$ cat src/rtl/ift_egress_guard_if.sv
// Stream bundle for the egress guard: tainted word input plus sanitised word output.
// Carries the two valid/ready handshakes; the guard uses the slave modport.
// in_*: upstream word + taint flag; out_*: forwarded untainted word (no taint).
interface ift_egress_guard_if #(
  parameter int WIDTH = 8
);
  logic             in_valid;
  logic             in_ready;
  logic [WIDTH-1:0] in_data;
  logic             in_taint;
  logic             out_valid;
  logic             out_ready;
  logic [WIDTH-1:0] out_data;

  modport master (
    output in_valid, in_data, in_taint, out_ready,
    input  in_ready, out_valid, out_data
  );

  modport slave (
    input  in_valid, in_data, in_taint, out_ready,
    output in_ready, out_valid, out_data
  );
endinterface

$ cat src/rtl/ift_egress_guard.sv
// Purpose: egress sanitiser; buffers {taint,data}, forwards clean words, drops and counts tainted ones.
// Latency: 2 edges minimum (FIFO write, then head load into the output register).
// Backpressure: in_ready low when FIFO full or locked; out_data held while out_valid && !out_ready.
// Ports: clk, rst_n (async active-low); io (slave stream bundle); alarm_clr (pulse);
//        leak_cnt (saturating drop count), alarm (sticky), locked (FSM in LOCK).
module ift_egress_guard #(
  parameter int WIDTH       = 8,
  parameter int DEPTH       = 4,
  parameter int LOCK_THRESH = 3
) (
  input  logic                clk,
  input  logic                rst_n,
  ift_egress_guard_if.slave   io,
  input  logic                alarm_clr,
  output logic [7:0]          leak_cnt,
  output logic                alarm,
  output logic                locked
);
  localparam int AW = $clog2(DEPTH);

  typedef enum logic {RUN = 1'b0, LOCK = 1'b1} state_t;

  state_t           state, state_nxt;
  logic [WIDTH:0]   mem [DEPTH];
  logic [AW:0]      wr_ptr, rd_ptr;
  logic [WIDTH:0]   head;
  logic             empty, full, push, head_ok, pop_clean, pop_taint, pop;
  logic             out_valid_q;
  logic [WIDTH-1:0] out_data_q;
  logic [7:0]       leak_nxt;
  logic             alarm_nxt;

  // Extra pointer MSB tells full (MSBs differ) from empty (pointers equal).
  assign empty = (wr_ptr == rd_ptr);
  assign full  = (wr_ptr[AW] != rd_ptr[AW]) && (wr_ptr[AW-1:0] == rd_ptr[AW-1:0]);
  assign head  = mem[rd_ptr[AW-1:0]];

  assign io.in_ready  = !full && (state == RUN);
  assign push         = io.in_valid && io.in_ready;
  assign io.out_valid = out_valid_q;
  assign io.out_data  = out_data_q;
  assign locked       = (state == LOCK);

  // Tainted heads are discarded regardless of the output register; clean heads
  // only move when the output register is free or draining this cycle.
  assign head_ok   = (state == RUN) && !empty;
  assign pop_taint = head_ok && head[WIDTH];
  assign pop_clean = head_ok && !head[WIDTH] && (!out_valid_q || io.out_ready);
  assign pop       = pop_clean || pop_taint;

  always_ff @(posedge clk) begin
    if (push) mem[wr_ptr[AW-1:0]] <= {io.in_taint, io.in_data};
  end

  always_ff @(posedge clk or negedge rst_n) begin
    if (!rst_n) begin
      wr_ptr <= '0;
      rd_ptr <= '0;
    end else begin
      if (push) wr_ptr <= wr_ptr + (AW+1)'(1);
      if (pop)  rd_ptr <= rd_ptr + (AW+1)'(1);
    end
  end

  always_ff @(posedge clk or negedge rst_n) begin
    if (!rst_n) begin
      out_valid_q <= 1'b0;
      out_data_q  <= '0;
    end else if (pop_clean) begin
      out_valid_q <= 1'b1;
      out_data_q  <= head[WIDTH-1:0];
    end else if (out_valid_q && io.out_ready) begin
      out_valid_q <= 1'b0;
    end
  end

  // A discard coinciding with a clear counts as the first leak after the clear.
  always_comb begin
    leak_nxt  = leak_cnt;
    alarm_nxt = alarm;
    state_nxt = state;
    if (pop_taint) begin
      leak_nxt  = alarm_clr ? 8'd1 : ((leak_cnt == 8'hFF) ? leak_cnt : leak_cnt + 8'd1);
      alarm_nxt = 1'b1;
    end else if (alarm_clr) begin
      leak_nxt  = 8'd0;
      alarm_nxt = 1'b0;
    end
    case (state)
      RUN:     if (leak_nxt >= 8'(LOCK_THRESH)) state_nxt = LOCK;
      LOCK:    if (alarm_clr) state_nxt = RUN;
      default: state_nxt = RUN;
    endcase
  end

  always_ff @(posedge clk or negedge rst_n) begin
    if (!rst_n) begin
      state    <= RUN;
      leak_cnt <= 8'd0;
      alarm    <= 1'b0;
    end else begin
      state    <= state_nxt;
      leak_cnt <= leak_nxt;
      alarm    <= alarm_nxt;
    end
  end
endmodule
$ cat src/flat_wrapper.sv
// flat-port wrapper written by rule: the top's interface ports become plain ports
module ift_egress_guard_flat 
#(
  parameter int WIDTH       = 8,
  parameter int DEPTH       = 4,
  parameter int LOCK_THRESH = 3
)
  (clk, rst_n, alarm_clr, leak_cnt, alarm, locked, io_in_valid, io_in_data, io_in_taint, io_out_ready, io_in_ready, io_out_valid, io_out_data);
  ift_egress_guard_if #(.WIDTH(WIDTH)) io_i ();
  input  logic clk;
  input  logic rst_n;
  input  logic alarm_clr;
  output logic [7:0] leak_cnt;
  output logic alarm;
  output logic locked;
  input wire logic [$bits(io_i.in_valid)-1:0] io_in_valid;
  input wire logic [$bits(io_i.in_data)-1:0] io_in_data;
  input wire logic [$bits(io_i.in_taint)-1:0] io_in_taint;
  input wire logic [$bits(io_i.out_ready)-1:0] io_out_ready;
  output wire logic [$bits(io_i.in_ready)-1:0] io_in_ready;
  output wire logic [$bits(io_i.out_valid)-1:0] io_out_valid;
  output wire logic [$bits(io_i.out_data)-1:0] io_out_data;
  assign io_i.in_valid = io_in_valid;
  assign io_i.in_data = io_in_data;
  assign io_i.in_taint = io_in_taint;
  assign io_i.out_ready = io_out_ready;
  assign io_in_ready = io_i.in_ready;
  assign io_out_valid = io_i.out_valid;
  assign io_out_data = io_i.out_data;
  ift_egress_guard #(.WIDTH(WIDTH), .DEPTH(DEPTH), .LOCK_THRESH(LOCK_THRESH)) u_core (.clk(clk), .rst_n(rst_n), .io(io_i), .alarm_clr(alarm_clr), .leak_cnt(leak_cnt), .alarm(alarm), .locked(locked));
endmodule
$ cat config.mk
export PLATFORM = asap7
export DESIGN_NAME = ift_egress_guard_flat
export DESIGN_NICKNAME = d
export VERILOG_FILES = /design/src/rtl/ift_egress_guard_if.sv /design/src/rtl/ift_egress_guard.sv /design/src/flat_wrapper.sv
export SDC_FILE = /design/constraint.sdc
export NUM_CORES = 1
export LEC_CHECK = 0
export BUFFER_PORTS_ARGS = -buffer_cell BUFx2_ASAP7_75t_R
export CAP_MARGIN = 25
export CORE_MARGIN = 1.2
export CORE_UTILIZATION = 40
export CORNER = BC
export CTS_CLUSTER_SIZE = 12
export DETAILED_ROUTE_END_ITERATION = 7
export GPL_ROUTABILITY_DRIVEN = 0
export PLACE_DENSITY = 0.7
export SETUP_SLACK_MARGIN = 5.0
export SYNTH_ARGS = -nofsm -noshare
export SYNTH_HDL_FRONTEND = slang
export SYNTH_SLANG_ARGS = --single-unit
$ cat constraint.sdc
# times in ps, capacitances in fF
create_clock -name clk -period 560 [get_ports clk]
set_clock_uncertainty 10 [all_clocks]
set_input_delay 28 -clock clk [delete_from_list [all_inputs] [get_ports clk]]
set_output_delay 28 -clock clk [all_outputs]
set_load 3 [all_outputs]
==> out/metrics.cfg, run 1 <==
[die]
start_util_pct = 41.2
fp.dieW_um = 12.9
rows = 38
die_h_um = 12.9
core_area_um2 = 107
die_area_um2 = 166
io_pins = 34

[power]
seqPwrFrac_pct = 36.9
power.total_uw = 935
cellLeakagePower_nw = 27.9
switching_share_pct = 38.7
netSwitchingPower_uw = 361
cellInternalPower_uw = 574
combPwrFrac_pct = 51.9
power_density_mw_per_mm2 = 18100
power_frac_clock_pct = 11.2
vdd_drop_max_mv = 7.21

[clocking]
cts_buffers = 9
postCtsSetupBuffers = 0
ctsHtreeMaxLevel = 3
cts_tree = done
clk_pin_slew_worst_paths_ps = 27
clkLatencyLatePin_ps = 47
cts_root_buf = BUFx2
max-clock-path-buffers = 2
numClockSinks = 61

[critical_path]
crit-reg2reg-launch = u_core.rd_ptr[0]
ff2ff_path_depth = 6
reg2reg_to = u_core.wr_ptr[2]
required_ps = 585
crit_path_start = u_core.rd_ptr[0]
startpoint_type = flop
endpoint = u_core.wr_ptr[2]
arrival_ps = 338
worstPathMaxFanout = 39
path_class = reg -> reg
end_kind = flop
ff2ff_setup_slack_ps = 247

[hold_path]
hold_class = in -> reg
holdPathStages = 4

[logic_synthesis]
ys_top_cells_by_area = DFFHQNx1 (24%), DFFASRHQNx1 (22%), OA21x2 (9.7%), NAND2x1 (9.5%), OA211x2 (5.8%)
synth_area_um2 = 44.0
ys_seq_area_share_pct = 45.3
async_flop_share_pct = 41.0
yosys_warnings = 1
synth_top_flop_cell = DFFHQNx1
synth_seq_cells = 61
syn_inst = 321
yosysMostFrequentCell = NAND2x1
synth_top_area_cell = DFFHQNx1
synth_top_area_share_pct = 23.8
synth_cell_types = 32
avgSynthCellArea_um2 = 0.137
synthTopCellsByCount = NAND2x1 (48), INVx1 (42), OA21x2 (42)

[outcome]
status = complete, no violations

[sta]
tns_ps = 0
rsz0062_at_grt = no
hold_viol = 0
worst-slew-pin-transition_ps = 92.1
fin_crit_ps = 313
finalSetupViolations = 0
max_freq_mhz = 3190
max_slew_margin_pct = 71.2
finalCritPeriodShare_pct = 55.9
final.setup.worst_slack_ps = 247
slew_violations = 0

[global_route]
grt_pass1_vias = 2707
busiest_layer = M2
track_usage_pct = 6.10
grt_pass1_wl_um = 1300
grt_max_degree = 40
grt_use_m3_pct = 10.1
use_m4_pct = 1.68
m2_usage_pct = 16.1
grt_overflow = 0

[detailed_routing]
wirelength_um = 793
dr_wl_m4_um = 69
routed_via_density = 6.32
post-route-drc-count = 0
first_iter_violations = 78
wl_per_cell_um = 1.65
wl_m2_um = 360
dr.pass1.iters = 3
vias = 3038
route.m3.wl_um = 338
postRouteAntennaNets = 0

[finish]
final_cells = 481
synthToLayoutAreaGrowth_pct = 17.1
antenna_cells = 0
final_area_um2 = 51.6
drive_above_1_share_pct = 40.2
final_nets = 414

[placed_design]
place_ws_ps = 256
hpwlAfterDp_um = 565
io_buffers = 33
place_area_um2 = 48.4
dp.cells = 440

[flow_run]
drv_cap = 0

[kinds of logic after synthesis]
kind of cell           after synthesis  synth area share, %
other                                1               0.0993
buffers and inverters               58                 7.41
AO/OA/AOI/OAI                       92                 23.0
XOR/XNOR                            10                 3.67
flip-flops                          61                 45.3
AND/OR/NAND/NOR                     99                 20.5
[metal layers]
layer,up-vias,part of all wire [%]
M3,161,43
M1,1205,-
M6,0,0
M4,25,8.7
M7,-,0
M2,1647,45
M5,0,3.0
[what timing repair did]
item / 4_1_cts / 5_1_grt
resized for setup: 0 / 0
hold endpoints to repair: 68 / 1
hold buffers: 24 / 1
[worst min path at each step]
stage / start / to / slack [ps]
after floorplan: rst_n / u_core.alarm / 1
after global placement: rst_n / u_core.io.out_data[5] / 33
after detailed placement: rst_n / u_core.io.out_data[2] / 33
after CTS: rst_n / u_core.io.out_data[5] / 2
after global routing: io_in_data[4] / u_core.mem[1][4] / 2
final: io_out_ready / u_core.io.out_valid / 4
[layout by cell type (no fill, tap or decap), types with 3 or more instances in the layout]
cell type	synthesis	final
AND3x1	14	14
INVx1	42	42
XOR2x2	3	3
OA211x2	22	22
DFFHQNx1	36	36
XNOR2x2	6	6
OR3x1	11	11
AND2x2	5	5
BUFx2	8	67
TIEHIx1	1	25
NAND2x1	48	48
OA31x2	3	3
OA21x2	42	42
AO21x1	17	17
OR4x1	4	4
NOR2x1	9	9
DFFASRHQNx1	25	25
NAND2x2	3	3
[cell type report]
class,instances,area (um^2)
clock inverters,6,0.569
fillers,547,55.3
inverters,43,1.90
flip-flops and latches,61,20.0
clock buffers,10,0.773
repair buffers,59,4.32
well taps,76,2.22
tie cells,25,1.09
multi-input cells,201,20.8
[stage by stage]
stage | utilization, % | hold slack (ps)
after global routing | 48.3 | 2.24
final | 48.3 | 3.57
after detailed placement | 45.3 | 33.2
after CTS | 48.2 | 1.73
after global placement | 45.3 | 33.2
after floorplan | - | 1.10
[state kept, by name, indices dropped and copies added, names as in the netlist]
register and flops:
u_core.io.out_data 8, u_core.mem 36, u_core.io.out_valid 1, u_core.locked 1, u_core.leak_cnt 8, u_core.wr_ptr 3, u_core.rd_ptr 3, u_core.alarm 1
[worst max-delay path, stage by stage, from the launching register on]
cell and delay, ps:
DFFASRHQNx1 43, BUFx3 39, XOR2x2 43, OA31x2 25, AND3x1 53, NAND2x2 39
XOR2x2 35
[power groups by stage]
| stage | registers (mW) | logic [mW] | clock network [mW] |
|---|---|---|---|
| final | 0.345 | 0.485 | 0.105 |
| after global placement | 0.351 | 0.476 | 0 |
| after CTS | 0.345 | 0.486 | 0.106 |
| after global routing | 0.350 | 0.508 | 0.112 |
| after detailed placement | 0.351 | 0.481 | 0 |
| after floorplan | 0.337 | 0.451 | 0 |
No activity file was read; power rests on OpenSTA's default activity.
==> run 2, diff against run 1 <==
PLACE_DENSITY = 0.72   (was 0.7)
clock period = 280 ps   (was 560 ps; I/O delays follow)
==> out/metrics.cfg, run 2 (synthesis results as in run 1) <==
[finish]
synthToLayoutAreaGrowth_pct = 22.9
largest_reg_flops = 36
utilization_pct = 50.6
antenna_cells = 0
drive_above_1_share_pct = 44.1
mostFrequentLayoutCell = BUFx2
fill_cells = 565
layout_common_cells = BUFx2 (91), NAND2x1 (48), INVx1 (42), OA21x2 (42), DFFHQNx1 (36)
final_nets = 442

[critical_path]
startpoint_type = flop
arrival_ps = 281
slowest_delay_ps = 62
crit_path_top_delay_cell = DFFASRHQNx1
path_buf_inv = 1
end_kind = flop
path_class = reg -> reg
worstPathMaxFanout = 17
crit_family = simple AND/OR/NAND/NOR gates
crit_chain = XOR2x2 > OA31x2 > AND3x1 > NAND2x2 > NAND2x1 > OA21x2 > BUFx2
required_ps = 310

[detailed_routing]
first_iter_violations = 104
vias = 3123
wl_per_cell_um = 1.53
routed_via_density = 6.14
dr_wl_m4_um = 72
route.m3.wl_um = 351
wl_m2_um = 329
postRouteAntennaNets = 0
dr.pass1.iters = 4
post-route-drc-count = 0
wirelength_um = 779

[placed_design]
hpwlAfterDp_um = 570
io_buffers = 33

[die]
rows = 38
die_h_um = 12.9
core_area_um2 = 107
io_pins = 34
start_util_pct = 41.2
die_area_um2 = 166
fp.dieW_um = 12.9

[power]
vdd_drop_max_mv = 9.28
cellLeakagePower_nw = 29.9
power_density_mw_per_mm2 = 36500

[sta]
hold_viol = 0
hold_slack_ps = 5.11
max_freq_mhz = 3980
finalCritPeriodShare_pct = 89.8
fin_crit_ps = 252
max_slew_margin_pct = 71.9
finalSetupViolations = 0
rsz0062_at_grt = no
worst-slew-pin-transition_ps = 89.8
tns_ps = 0
slew_violations = 0

[global_route]
grt_overflow = 0
m2_usage_pct = 15.0
grt_max_degree = 34
grt_use_m3_pct = 10.8
use_m4_pct = 2.13
grt_pass1_vias = 2880
grt_pass1_wl_um = 1330
track_usage_pct = 6.14
busiest_layer = M2

[hold_path]
hold_class = in -> reg

[flow_run]
drv_cap = 0

[clocking]
cts_tree = done
clk_pin_slew_worst_paths_ps = 26
postCtsSetupBuffers = 0
ctsHtreeMaxLevel = 3
cts_root_buf = BUFx2
numClockSinks = 61
max-clock-path-buffers = 2
cts_buffers = 9
clkLatencyLatePin_ps = 47

[outcome]
status = complete, no violations

-- run 2: through the flow --
| stage | setup slack [ps] | area [um^2] | cells | total power, mW |
|---|---|---|---|---|
| floorplan | 32.8 | 45.1 | 345 | 1.58 |
| detailed placement | 39.5 | 48.8 | 444 | 1.68 |
| global route | 22.5 | 54.2 | 509 | 2.05 |
| global placement | 43.9 | 48.8 | 444 | 1.67 |
| finish | 28.5 | 54.2 | 509 | 1.98 |
| CTS | 31.6 | 54.1 | 508 | 1.98 |
-- run 2: timing repair --
action,CTS,global route
gates resized for setup,0,0
hold buffers,48,1
endpoints found under the hold margin,72,5
-- run 2: cell type report --
class	count	area [um^2]	share of cell area, %
multi-input combinational	201	20.8	38.3
sequential	61	20.0	36.9
timing repair buffer	87	6.42	11.8
tap	76	2.22	4.09
inverter	43	1.90	3.50
clock buffer	11	1.33	2.45
tie	25	1.09	2.02
clock inverter	5	0.467	0.862
-- run 2: worst reg2reg max path: cells and delay by family (launching register included) --
family	cells	stage delay (ps)
DFF	1	62
buffers and inverters	1	13
AOI/OAI and AO/OA	2	43
and+or+nand+nor	3	81
xor gates and xnor gates	1	36
-- run 2: per-layer routing --
layer | vias to the layer above | part of all wire, %
M7 | - | 0
M6 | 0 | 0
M5 | 0 | 3.2
M4 | 24 | 9.2
M3 | 146 | 45
M2 | 1692 | 42
M1 | 1261 | -
-- run 2: path summary, 6_finish.rpt --
check                                 start                     to  slack, ps  depth (start not counted)
hold / removal                  io_in_valid       u_core.wr_ptr[0]          5                          4
max in group asynchronous             rst_n       u_core.wr_ptr[0]        227                          5
min in group asynchronous             rst_n  u_core.io.out_data[7]         10                          5
hold reg to reg            u_core.mem[1][5]       u_core.mem[1][5]         36                          2
setup / recovery           u_core.rd_ptr[0]       u_core.mem[3][3]         28                          7
setup reg to reg           u_core.rd_ptr[0]       u_core.mem[3][3]         28                          7
-- run 2: power breakdown --
part	internal, mW	total (mW)	switching, mW
Sequential	0.570	0.670	0.0998
Combinational	0.549	1.04	0.491
Clock	0.128	0.268	0.140
Total	1.25	1.98	0.731
==> run 3, diff against run 2 <==
ABC_AREA = 1   (was not set)
SLEW_MARGIN = 20   (was not set)
==> out/metrics.cfg, run 3 <==
[outcome]
status = complete, no violations

[detailed_routing]
wl_m2_um = 333
post-route-drc-count = 0
wirelength_um = 807
vias = 3060
first_iter_violations = 78
routed_via_density = 5.80
route.m3.wl_um = 387
postRouteAntennaNets = 0
dr_wl_m4_um = 59
wl_per_cell_um = 1.53
dr.pass1.iters = 3

[placed_design]
hpwlAfterDp_um = 594
io_buffers = 33
dp.cells = 465

[logic_synthesis]
ys_seq_area_share_pct = 43.7
synthTopCellsByCount = NOR2x1 (55), AO21x1 (54), INVx1 (48)
syn_inst = 338
synth_top_area_share_pct = 23.0
synth_area_um2 = 45.7
async_flop_share_pct = 41.0
ys_top_cells_by_area = DFFHQNx1 (23%), DFFASRHQNx1 (21%), NOR2x1 (11%), AO21x1 (10%), AOI21x1 (5.9%)
synth_top_area_cell = DFFHQNx1
yosys_warnings = 1
avgSynthCellArea_um2 = 0.135
yosysMostFrequentCell = NOR2x1
synth_seq_cells = 61
synth_top_flop_cell = DFFHQNx1
synth_cell_types = 29

[finish]
drive_above_1_share_pct = 28.9
layout_common_cells = BUFx2 (81), NOR2x1 (55), AO21x1 (54)
mostFrequentLayoutCell = BUFx2
final_cells = 528
largest_reg_flops = 36
fill_cells = 583
final_nets = 459
synthToLayoutAreaGrowth_pct = 21.5
antenna_cells = 0

[clocking]
postCtsSetupBuffers = 0
ctsHtreeMaxLevel = 3
post_cts_resize_count = 0
cts_buffers = 9
clk_pin_slew_worst_paths_ps = 15
holdBufCountCts = 47
clkLatencyLatePin_ps = 46
cts_tree = done
cts_root_buf = BUFx4
max-clock-path-buffers = 2
numClockSinks = 61

[flow_run]
drv_cap = 0

[sta]
fin_crit_ps = 252
worst-slew-pin-transition_ps = 87.7
tns_ps = 0
max_freq_mhz = 3970
finalCritPeriodShare_pct = 89.9
max_slew_margin_pct = 72.6
slew_violations = 0
rsz0062_at_grt = no
hold_viol = 0
hold_slack_ps = 0.923
finalSetupViolations = 0

[critical_path]
arrival_ps = 274
path_class = reg -> reg
end_kind = flop
crit_path_top_delay_cell = DFFASRHQNx1
crit_top_cell = NAND2x1
slowest_delay_ps = 69
startpoint_type = flop
required_ps = 302
crit_chain = XOR2x2 > NOR2x1 > AOI21x1 > NAND2x1 > NAND2x1 > NAND2x1 > NOR2x1 > XNOR2x2
worstPathMaxFanout = 8

[global_route]
grt_use_m3_pct = 12.0
grt_pass1_wl_um = 1370
use_m4_pct = 1.44
grt_overflow = 0
grt_pass1_vias = 3054
grt_max_degree = 26
m2_usage_pct = 14.2
busiest_layer = M2
track_usage_pct = 6.18

[power]
power_density_mw_per_mm2 = 36400
vdd_drop_max_mv = 9.22
cellLeakagePower_nw = 28.5

[die]
die_h_um = 13.1
die_area_um2 = 171
rows = 39
fp.dieW_um = 13.1
core_area_um2 = 112
io_pins = 34
start_util_pct = 40.8

[hold_path]
hold_class = in -> async

[run 3: routing by layer]
metal  vias up  part of all wire [%]
M2        1634                    41
M1        1268                     -
M3         131                    48
M5           0                   3.3
M7           -                     0
M6           0                     0
M4          27                   7.3
[run 3: worst max-delay path: cells and delay by family, from the launching register on]
family	cells	cell delay [ps]
AO/OA/AOI/OAI	1	26
flip-flops	1	69
AND/OR/NAND/NOR	5	72
XOR/XNOR	2	59
[run 3: power by group]
part | internal, mW | total [mW] | leakage, nW | switching [mW]
combinational | 0.492 | 1.01 | 18.6 | 0.522
sequential | 0.586 | 0.726 | 8.37 | 0.140
clock | 0.158 | 0.280 | 1.54 | 0.123
total | 1.24 | 2.02 | 28.5 | 0.785
[run 3: cell families after synthesis]
kind of cell,synth area share (%)
AO/OA/AOI/OAI,22.2
XOR/XNOR,4.98
buffers and inverters,9.00
flip-flops,43.7
other,0.0957
AND/OR/NAND/NOR,20.0
[run 3: area by class of cell]
cell class	count	area, um^2	share of cell area [%]
tap	78	2.27	4.09
multi-input combinational	210	21.6	38.8
sequential	61	20.0	36.0
clock inverter	2	0.146	0.262
timing repair buffer	86	6.36	11.4
tie	25	1.09	1.97
inverter	52	2.35	4.23
clock buffer	14	1.78	3.20
[run 3: worst paths after layout]
check                                  from               endpoint  slack, ps  cells past startpoint
max                        u_core.rd_ptr[0]       u_core.rd_ptr[2]         28                      8
min                                   rst_n  u_core.io.out_data[3]        0.9                      4
max reg2reg                u_core.rd_ptr[0]       u_core.rd_ptr[2]         28                      8
min reg2reg                u_core.mem[3][1]       u_core.mem[3][1]         36                      2
max in group asynchronous             rst_n       u_core.rd_ptr[1]        234                      4
min in group clk                  alarm_clr     u_core.leak_cnt[3]         10                      6
[run 3: through the flow]
stage	area [um^2]	total power, mW	setup WS, ps	util (%)
global placement	50.2	1.70	38.0	44.8
floorplan	46.8	1.60	59.8	-
global route	55.5	2.10	18.4	49.6
detailed placement	50.2	1.71	31.9	44.8
CTS	55.5	2.03	27.9	49.6
finish	55.5	2.02	28.2	49.6
